<file path="src/rtl/cdb_arbiter_if.sv">
// cdb_arbiter_if
// Bundles the functional-unit / load result handshake and the common data bus
// broadcast that cdb_arbiter terminates and drives.
//
// Signals:
//   valid_out_bus[3:0]  FU i holds a result on out_i
//   out_0..out_3        FU result packets, held stable until yumi
//   load_valid          ROB has a completed load on out_load
//   out_load            load result packet
//   yumi_bus[3:0]       FU i result consumed this cycle
//   load_yumi           load result consumed this cycle
//   CDB                 registered broadcast packet
//   cdb_valid           CDB carries a valid broadcast this cycle
//   cdb_src             broadcast source: 0-3 = FU index, 4 = load
//
// Modports:
//   master  producer/consumer side (drives valids and packets, sees yumi and CDB)
//   slave   the arbiter
interface cdb_arbiter_if;

  typedef struct packed {
    logic [4:0]  rob_entry;
    logic [31:0] value;
  } CDB_packet_t;

  logic [3:0]  valid_out_bus;
  CDB_packet_t out_0;
  CDB_packet_t out_1;
  CDB_packet_t out_2;
  CDB_packet_t out_3;
  logic        load_valid;
  CDB_packet_t out_load;

  logic [3:0]  yumi_bus;
  logic        load_yumi;
  CDB_packet_t CDB;
  logic        cdb_valid;
  logic [2:0]  cdb_src;

  modport master (
    output valid_out_bus, out_0, out_1, out_2, out_3, load_valid, out_load,
    input  yumi_bus, load_yumi, CDB, cdb_valid, cdb_src
  );

  modport slave (
    input  valid_out_bus, out_0, out_1, out_2, out_3, load_valid, out_load,
    output yumi_bus, load_yumi, CDB, cdb_valid, cdb_src
  );

endinterface

</file>
<file path="src/rtl/cdb_arbiter.sv">
// cdb_arbiter
// Picks at most one ready result per cycle from four functional units or the
// ROB load path, acknowledges it with a same-cycle yumi and broadcasts its
// packet on the registered common data bus one cycle later.
//
// Priority: a valid load wins unless some FU is waiting and the load has
// already won LOAD_STREAK_MAX times in a row while FUs were waiting; FUs are
// served round-robin starting at rr_ptr.
//
// Ports:
//   clk           single clock, rising edge
//   reset         synchronous, active-high
//   mispredicted  synchronous flush of the speculative backend
//   bus           cdb_arbiter_if.slave (result handshake + CDB broadcast)
//
// Yumi is combinational from the valids, mispredicted and reset; CDB,
// cdb_valid and cdb_src come straight from flops.
module cdb_arbiter #(
  parameter int LOAD_STREAK_MAX = 4
) (
  input  logic          clk,
  input  logic          reset,
  input  logic          mispredicted,
  cdb_arbiter_if.slave  bus
);

  localparam int STREAK_W = (LOAD_STREAK_MAX > 0) ? $clog2(LOAD_STREAK_MAX + 1) : 1;
  localparam logic [STREAK_W-1:0] STREAK_MAX = STREAK_W'(LOAD_STREAK_MAX);
  localparam logic [2:0] SRC_LOAD = 3'd4;

  logic [1:0]          rr_ptr;
  logic [STREAK_W-1:0] streak;

  logic       flush;
  logic       any_fu;
  logic       load_win;
  logic       fu_win;
  logic [1:0] fu_idx;
  logic [1:0] cand;
  logic       found;
  logic [3:0] yumi;

  assign flush  = reset | mispredicted;
  assign any_fu = |bus.valid_out_bus;

  // Round-robin search: first valid FU at rr_ptr, rr_ptr+1, ... (mod 4).
  // NOTE: every variable gets a default at the top of a combinational block
  // so that no path leaves it unassigned, which would infer a latch.
  always_comb begin
    fu_idx = rr_ptr;
    found  = 1'b0;
    cand   = rr_ptr;
    for (int k = 0; k < 4; k++) begin
      cand = rr_ptr + 2'(k);
      if (!found && bus.valid_out_bus[cand]) begin
        fu_idx = cand;
        found  = 1'b1;
      end
    end
  end

  // The load is held back only when FUs are waiting and it has used up its
  // streak allowance; with no FU waiting it always wins.
  assign load_win = !flush && bus.load_valid && (!any_fu || (streak < STREAK_MAX));
  assign fu_win   = !flush && !load_win && found;

  always_comb begin
    yumi = '0;
    if (fu_win) begin
      yumi[fu_idx] = 1'b1;
    end
  end

  assign bus.yumi_bus  = yumi;
  assign bus.load_yumi = load_win;

  // NOTE: sequential state uses non-blocking assignments so every flop samples
  // the pre-edge value of every other flop, independent of statement order.
  always_ff @(posedge clk) begin
    if (flush) begin
      // NOTE: the broadcast datapath is cleared as well as the control flops,
      // because consumers expect an all-zero CDB coming out of a flush.
      bus.CDB       <= '0;
      bus.cdb_valid <= 1'b0;
      bus.cdb_src   <= '0;
      rr_ptr        <= '0;
      streak        <= '0;
    end else if (load_win) begin
      bus.CDB       <= bus.out_load;
      bus.cdb_valid <= 1'b1;
      bus.cdb_src   <= SRC_LOAD;
      // The streak only counts loads that actually made an FU wait.
      if (any_fu) begin
        streak <= (streak == STREAK_MAX) ? streak : streak + STREAK_W'(1);
      end else begin
        streak <= '0;
      end
    end else if (fu_win) begin
      case (fu_idx)
        2'd0:    bus.CDB <= bus.out_0;
        2'd1:    bus.CDB <= bus.out_1;
        2'd2:    bus.CDB <= bus.out_2;
        default: bus.CDB <= bus.out_3;
      endcase
      bus.cdb_valid <= 1'b1;
      bus.cdb_src   <= {1'b0, fu_idx};
      rr_ptr        <= fu_idx + 2'd1;
      streak        <= '0;
    end else begin
      // Idle: packet and source hold so the last broadcast stays observable.
      bus.cdb_valid <= 1'b0;
    end
  end

endmodule

</file>
<file path="src/flat_wrapper.sv">
// flat-port wrapper written by rule: the top's interface ports become plain ports
module cdb_arbiter_flat 
#(
  parameter int LOAD_STREAK_MAX = 4
)
  (clk, reset, mispredicted, bus_valid_out_bus, bus_out_0, bus_out_1, bus_out_2, bus_out_3, bus_load_valid, bus_out_load, bus_yumi_bus, bus_load_yumi, bus_CDB, bus_cdb_valid, bus_cdb_src);
  cdb_arbiter_if bus_i ();
  input  logic clk;
  input  logic reset;
  input  logic mispredicted;
  input wire logic [$bits(bus_i.valid_out_bus)-1:0] bus_valid_out_bus;
  input wire logic [$bits(bus_i.out_0)-1:0] bus_out_0;
  input wire logic [$bits(bus_i.out_1)-1:0] bus_out_1;
  input wire logic [$bits(bus_i.out_2)-1:0] bus_out_2;
  input wire logic [$bits(bus_i.out_3)-1:0] bus_out_3;
  input wire logic [$bits(bus_i.load_valid)-1:0] bus_load_valid;
  input wire logic [$bits(bus_i.out_load)-1:0] bus_out_load;
  output wire logic [$bits(bus_i.yumi_bus)-1:0] bus_yumi_bus;
  output wire logic [$bits(bus_i.load_yumi)-1:0] bus_load_yumi;
  output wire logic [$bits(bus_i.CDB)-1:0] bus_CDB;
  output wire logic [$bits(bus_i.cdb_valid)-1:0] bus_cdb_valid;
  output wire logic [$bits(bus_i.cdb_src)-1:0] bus_cdb_src;
  assign bus_i.valid_out_bus = bus_valid_out_bus;
  assign bus_i.out_0 = bus_out_0;
  assign bus_i.out_1 = bus_out_1;
  assign bus_i.out_2 = bus_out_2;
  assign bus_i.out_3 = bus_out_3;
  assign bus_i.load_valid = bus_load_valid;
  assign bus_i.out_load = bus_out_load;
  assign bus_yumi_bus = bus_i.yumi_bus;
  assign bus_load_yumi = bus_i.load_yumi;
  assign bus_CDB = bus_i.CDB;
  assign bus_cdb_valid = bus_i.cdb_valid;
  assign bus_cdb_src = bus_i.cdb_src;
  cdb_arbiter #(.LOAD_STREAK_MAX(LOAD_STREAK_MAX)) u_core (.clk(clk), .reset(reset), .mispredicted(mispredicted), .bus(bus_i));
endmodule
</file>
<file path="config.mk">
export PLATFORM = ihp-sg13g2
export DESIGN_NAME = cdb_arbiter_flat
export DESIGN_NICKNAME = d
export VERILOG_FILES = /design/src/rtl/cdb_arbiter_if.sv /design/src/rtl/cdb_arbiter.sv /design/src/flat_wrapper.sv
export SDC_FILE = /design/constraint.sdc
export NUM_CORES = 1
export LEC_CHECK = 0
export BUFFER_PORTS_ARGS = -buffer_cell sg13g2_buf_2
export CAP_MARGIN = 20
export CORE_ASPECT_RATIO = 1.25
export CORE_MARGIN = 20
export CORE_UTILIZATION = 55
export CTS_BUF_LIST = sg13g2_buf_8
export CTS_CLUSTER_SIZE = 4
export DETAILED_ROUTE_END_ITERATION = 8
export PLACE_DENSITY_LB_ADDON = 0.05
export SLEW_MARGIN = 20
export SYNTH_ARGS = -nofsm -noshare
export SYNTH_HDL_FRONTEND = slang
export SYNTH_SLANG_ARGS = --single-unit
</file>
<file path="constraint.sdc">
create_clock -name clk -period 2.2 [get_ports clk]
set_clock_uncertainty 0.1 [all_clocks]
set_input_delay 0.11 -clock clk [delete_from_list [all_inputs] [get_ports clk]]
set_output_delay 0.11 -clock clk [all_outputs]
set_load 0.05 [all_outputs]
</file>
==> summary.md <==
| Metric | Value |
|---|---|
| Layout area overhead | `29.4%` |
| Worst Tran Pin Value | `about 0.45 ns` |
| RSZ-0062 raised after global routing | `false` |
| Layout Cells excl Fill | `950` |
| CTS sink count | `46` |
| Max Slew Vio Count | `0` |
| TritonCTS clock tree | `done` |
| Hold buffers post-CTS | `0` |
| Max clock buf depth | `2` |
| Clock latency on the worst-skew pair | `between 0.15 and 0.2 ns` |
| Finished Cell Area | `10700 um^2` |
| Pwr/cell area | `around 220 nW/um^2` |
| Cells after DPL | `939` |
| VDD IR-drop max | `0.00298 V` |
| Number of port buffers | `approximately 240` |
| Setup-failing EPs final | `0` |
| Antenna-violating nets left | `0` |
| Crit path max fanout | `8` |
| Most frequent cells after synthesis | `o21ai_1, a21oi_1, inv_1, dfrbpq_1` |
| Synth top area cells | `dfrbpq_1, o21ai_1, a21oi_1` |
| Synth cell types | `31` |
| Primary FF master, synth | `dfrbpq_1` |
| Share of cells above drive strength 1 | `a little under a third` |
| I/O Pins | `239` |
| Routed wire per std cell | `approximately 28 um` |
| Slew HR | `between 80 and 90%` |
| Status | `completed` |
| # rows | `35` |
| Final core occ | `74.0%` |
| Clock root cell | `buf_8` |
| Critical path required time | `2.15 ns` |
| Post-CTS sizing | `0` |
| Ant diodes | `0` |
| Count of final hold-check violations | `0` |
| Final worst path period need | `1.85 ns` |
| Initial drt markers | `491` |
| Routed wire length | `26.4 mm` |
| Vias per inst | `6.10` |
| Die height | `approximately 180 um` |
| Setup TNS | `0 ns` |
| Pins over their fanout limit | `0` |
| Metal2 wire length | `13.5 mm` |
| Initial core utilization | `57.2%` |
| Post-synthesis sequential area ratio | `27.3%` |
| DRC Markers | `0` |
| Avg Cell Area, Syn | `between 10 and 15 um^2` |
| Leakage | `about 0.29 uW` |
| Arrival @ worst endpoint | `approximately 1.8 ns` |
| Vias in the first global route | `roughly 5600` |
| Crit. End Element | `flip-flop` |
| Initial antenna violation count | `0` |
| # Post-CTS Setup Buffers | `0` |
| Max-Cap Viols | `0` |
| H-tree lvl count | `3` |
| Synth top area share | `27.3%` |
| DR vias | `5795` |
| Tap cells | `0` |
| Period Utilization, post-route | `83.9%` |
| Ys Warns | `1` |
| Worst Setup Start Kind | `flip-flop` |
| Metal3 wire length | `10.7 mm` |
| DRT Pass-1 Iters | `5` |
| Post-DP HPWL | `22.3 mm` |
| Reg clk slew, reported paths | `0.03 ns` |
| Layout Nets | `around 1100` |
| Crit Path Category | `reg -> reg` |
| Die area | `between 20000 and 30000 um^2` |
| GRT Total Usage | `13.3%` |
| Post-Synthesis Cell Area | `8240 um^2` |
| Global-route wire length before repair | `slightly below 40 mm` |
| Synthesized flop and latch total | `46` |
| Most frequent cell after synthesis | `o21ai_1` |
| Synth area leader | `dfrbpq_1` |
| Routability Congestion | `0.636` |
| Metal4 wire len | `2.14 mm` |
| Synthesized instance count | `approximately 630` |
| Fmax achieved | `0.542 GHz` |
| CTS Buf Count | `9` |
| Die Width | `150 um` |
| Placed Area | `10400 um^2` |
| Largest net degree at the start of global routing | `9` |
| Core Footprint | `14400 um^2` |
| Gr ovfl total | `0` |
| Hold WC Path Type | `in -> reg` |
## power by group
| group | internal, uW | switching, uW | total [uW] |
|---|---|---|---|
| combinational | 257 | 385 | 641 |
| clock | 304 | 228 | 532 |
| sequential | 1190 | 24.2 | 1210 |
## through the flow
stage          hold slack [ns]  total power, uW  setup slack, ns
6_report                0.0541             2390            0.353
5_1_grt                 0.0423             2480            0.243
4_1_cts                 0.0381             2380            0.355
3_5_place_dp             0.207             1860            0.393
3_3_place_gp             0.196             1830            0.543
2_1_floorplan            0.146             1650            0.693
## critical path, cell delays in order, from the launching register on
cell	delay [ns]
dfrbpq_1	0.22
buf_1	0.18
or3_1	0.13
nand4_1	0.27
buf_2	0.20
buf_1	0.12
buf_1	0.14
buf_1	0.09
a21oi_1	0.08
o21ai_1	0.11
a21oi_2	0.09
## state kept, by name (all words and copies together) (netlist names)
register	cells
u_core.bus.cdb_valid	1
u_core.bus.CDB	37
u_core.rr_ptr	2
u_core.streak	3
u_core.bus.cdb_src	3
## per-layer routing
metal | global-route usage (%) | share of wire, % | vias up
Metal4 | 1.18 | 8.1 | 2
Metal3 | 18.9 | 41 | 299
Metal2 | 35.1 | 51 | 2616
Metal1 | - | - | 2878
Metal5 | 0 | 0.015 | -
## cell type report
| class | count | area (um^2) |
|---|---|---|
| sequential | 46 | 2250 |
| timing repair buffer | 342 | 2940 |
| tie | 46 | 334 |
| clock inverter | 2 | 10.9 |
| clock buffer | 9 | 212 |
| multi-input combinational | 424 | 4480 |
| inverter | 81 | 441 |
| fill | 758 | 3740 |
## placed cells by master (no fill, tap or decap)
cell type,netlist,routed
a21oi_1,84,84
buf_2,21,243
nor2b_1,23,23
nand2b_1,3,3
nor3_1,3,3
buf_1,17,98
nor2_1,9,9
o21ai_1,117,117
a22oi_1,25,25
nor4_1,1,1
nand2b_2,2,2
and3_1,37,37
and2_1,3,3
nand4_1,21,21
a21o_1,2,2
nand3_1,6,6
inv_1,81,83
or2_1,2,2
nor3_2,1,1
dfrbpq_1,46,46
tiehi,1,46
xor2_1,1,1
a21oi_2,35,35
buf_8,23,10
a221oi_1,37,37
nand3b_1,2,2
nor4_2,1,1
nand2_1,8,8
or3_1,1,1
## cells by family (layout without fill, tap and decap cells)
| group | count (synthesis) | after routing | synth area share [%] |
|---|---|---|---|
| compound gates | 300 | 300 | 38.4 |
| xor+xnor | 1 | 1 | 0.176 |
| buf+inv | 154 | 434 | 18.2 |
| flops | 46 | 46 | 27.3 |
| other cells | 1 | 46 | 0.0880 |
| simple gates | 123 | 123 | 15.8 |
## worst paths after layout
kind / endpoint / depth (start not counted) / slack, ns / startpoint
worst min-delay path: u_core.bus.CDB[1] / 3 / 0.05 / bus_out_load[1]
worst max-delay path: u_core.bus.CDB[31] / 10 / 0.35 / u_core.rr_ptr[1]
worst max register to register: u_core.bus.CDB[31] / 10 / 0.35 / u_core.rr_ptr[1]
worst min register to register: u_core.bus.cdb_src[1] / 2 / 0.22 / u_core.bus.cdb_src[1]
No activity file was read; power rests on OpenSTA's default activity.
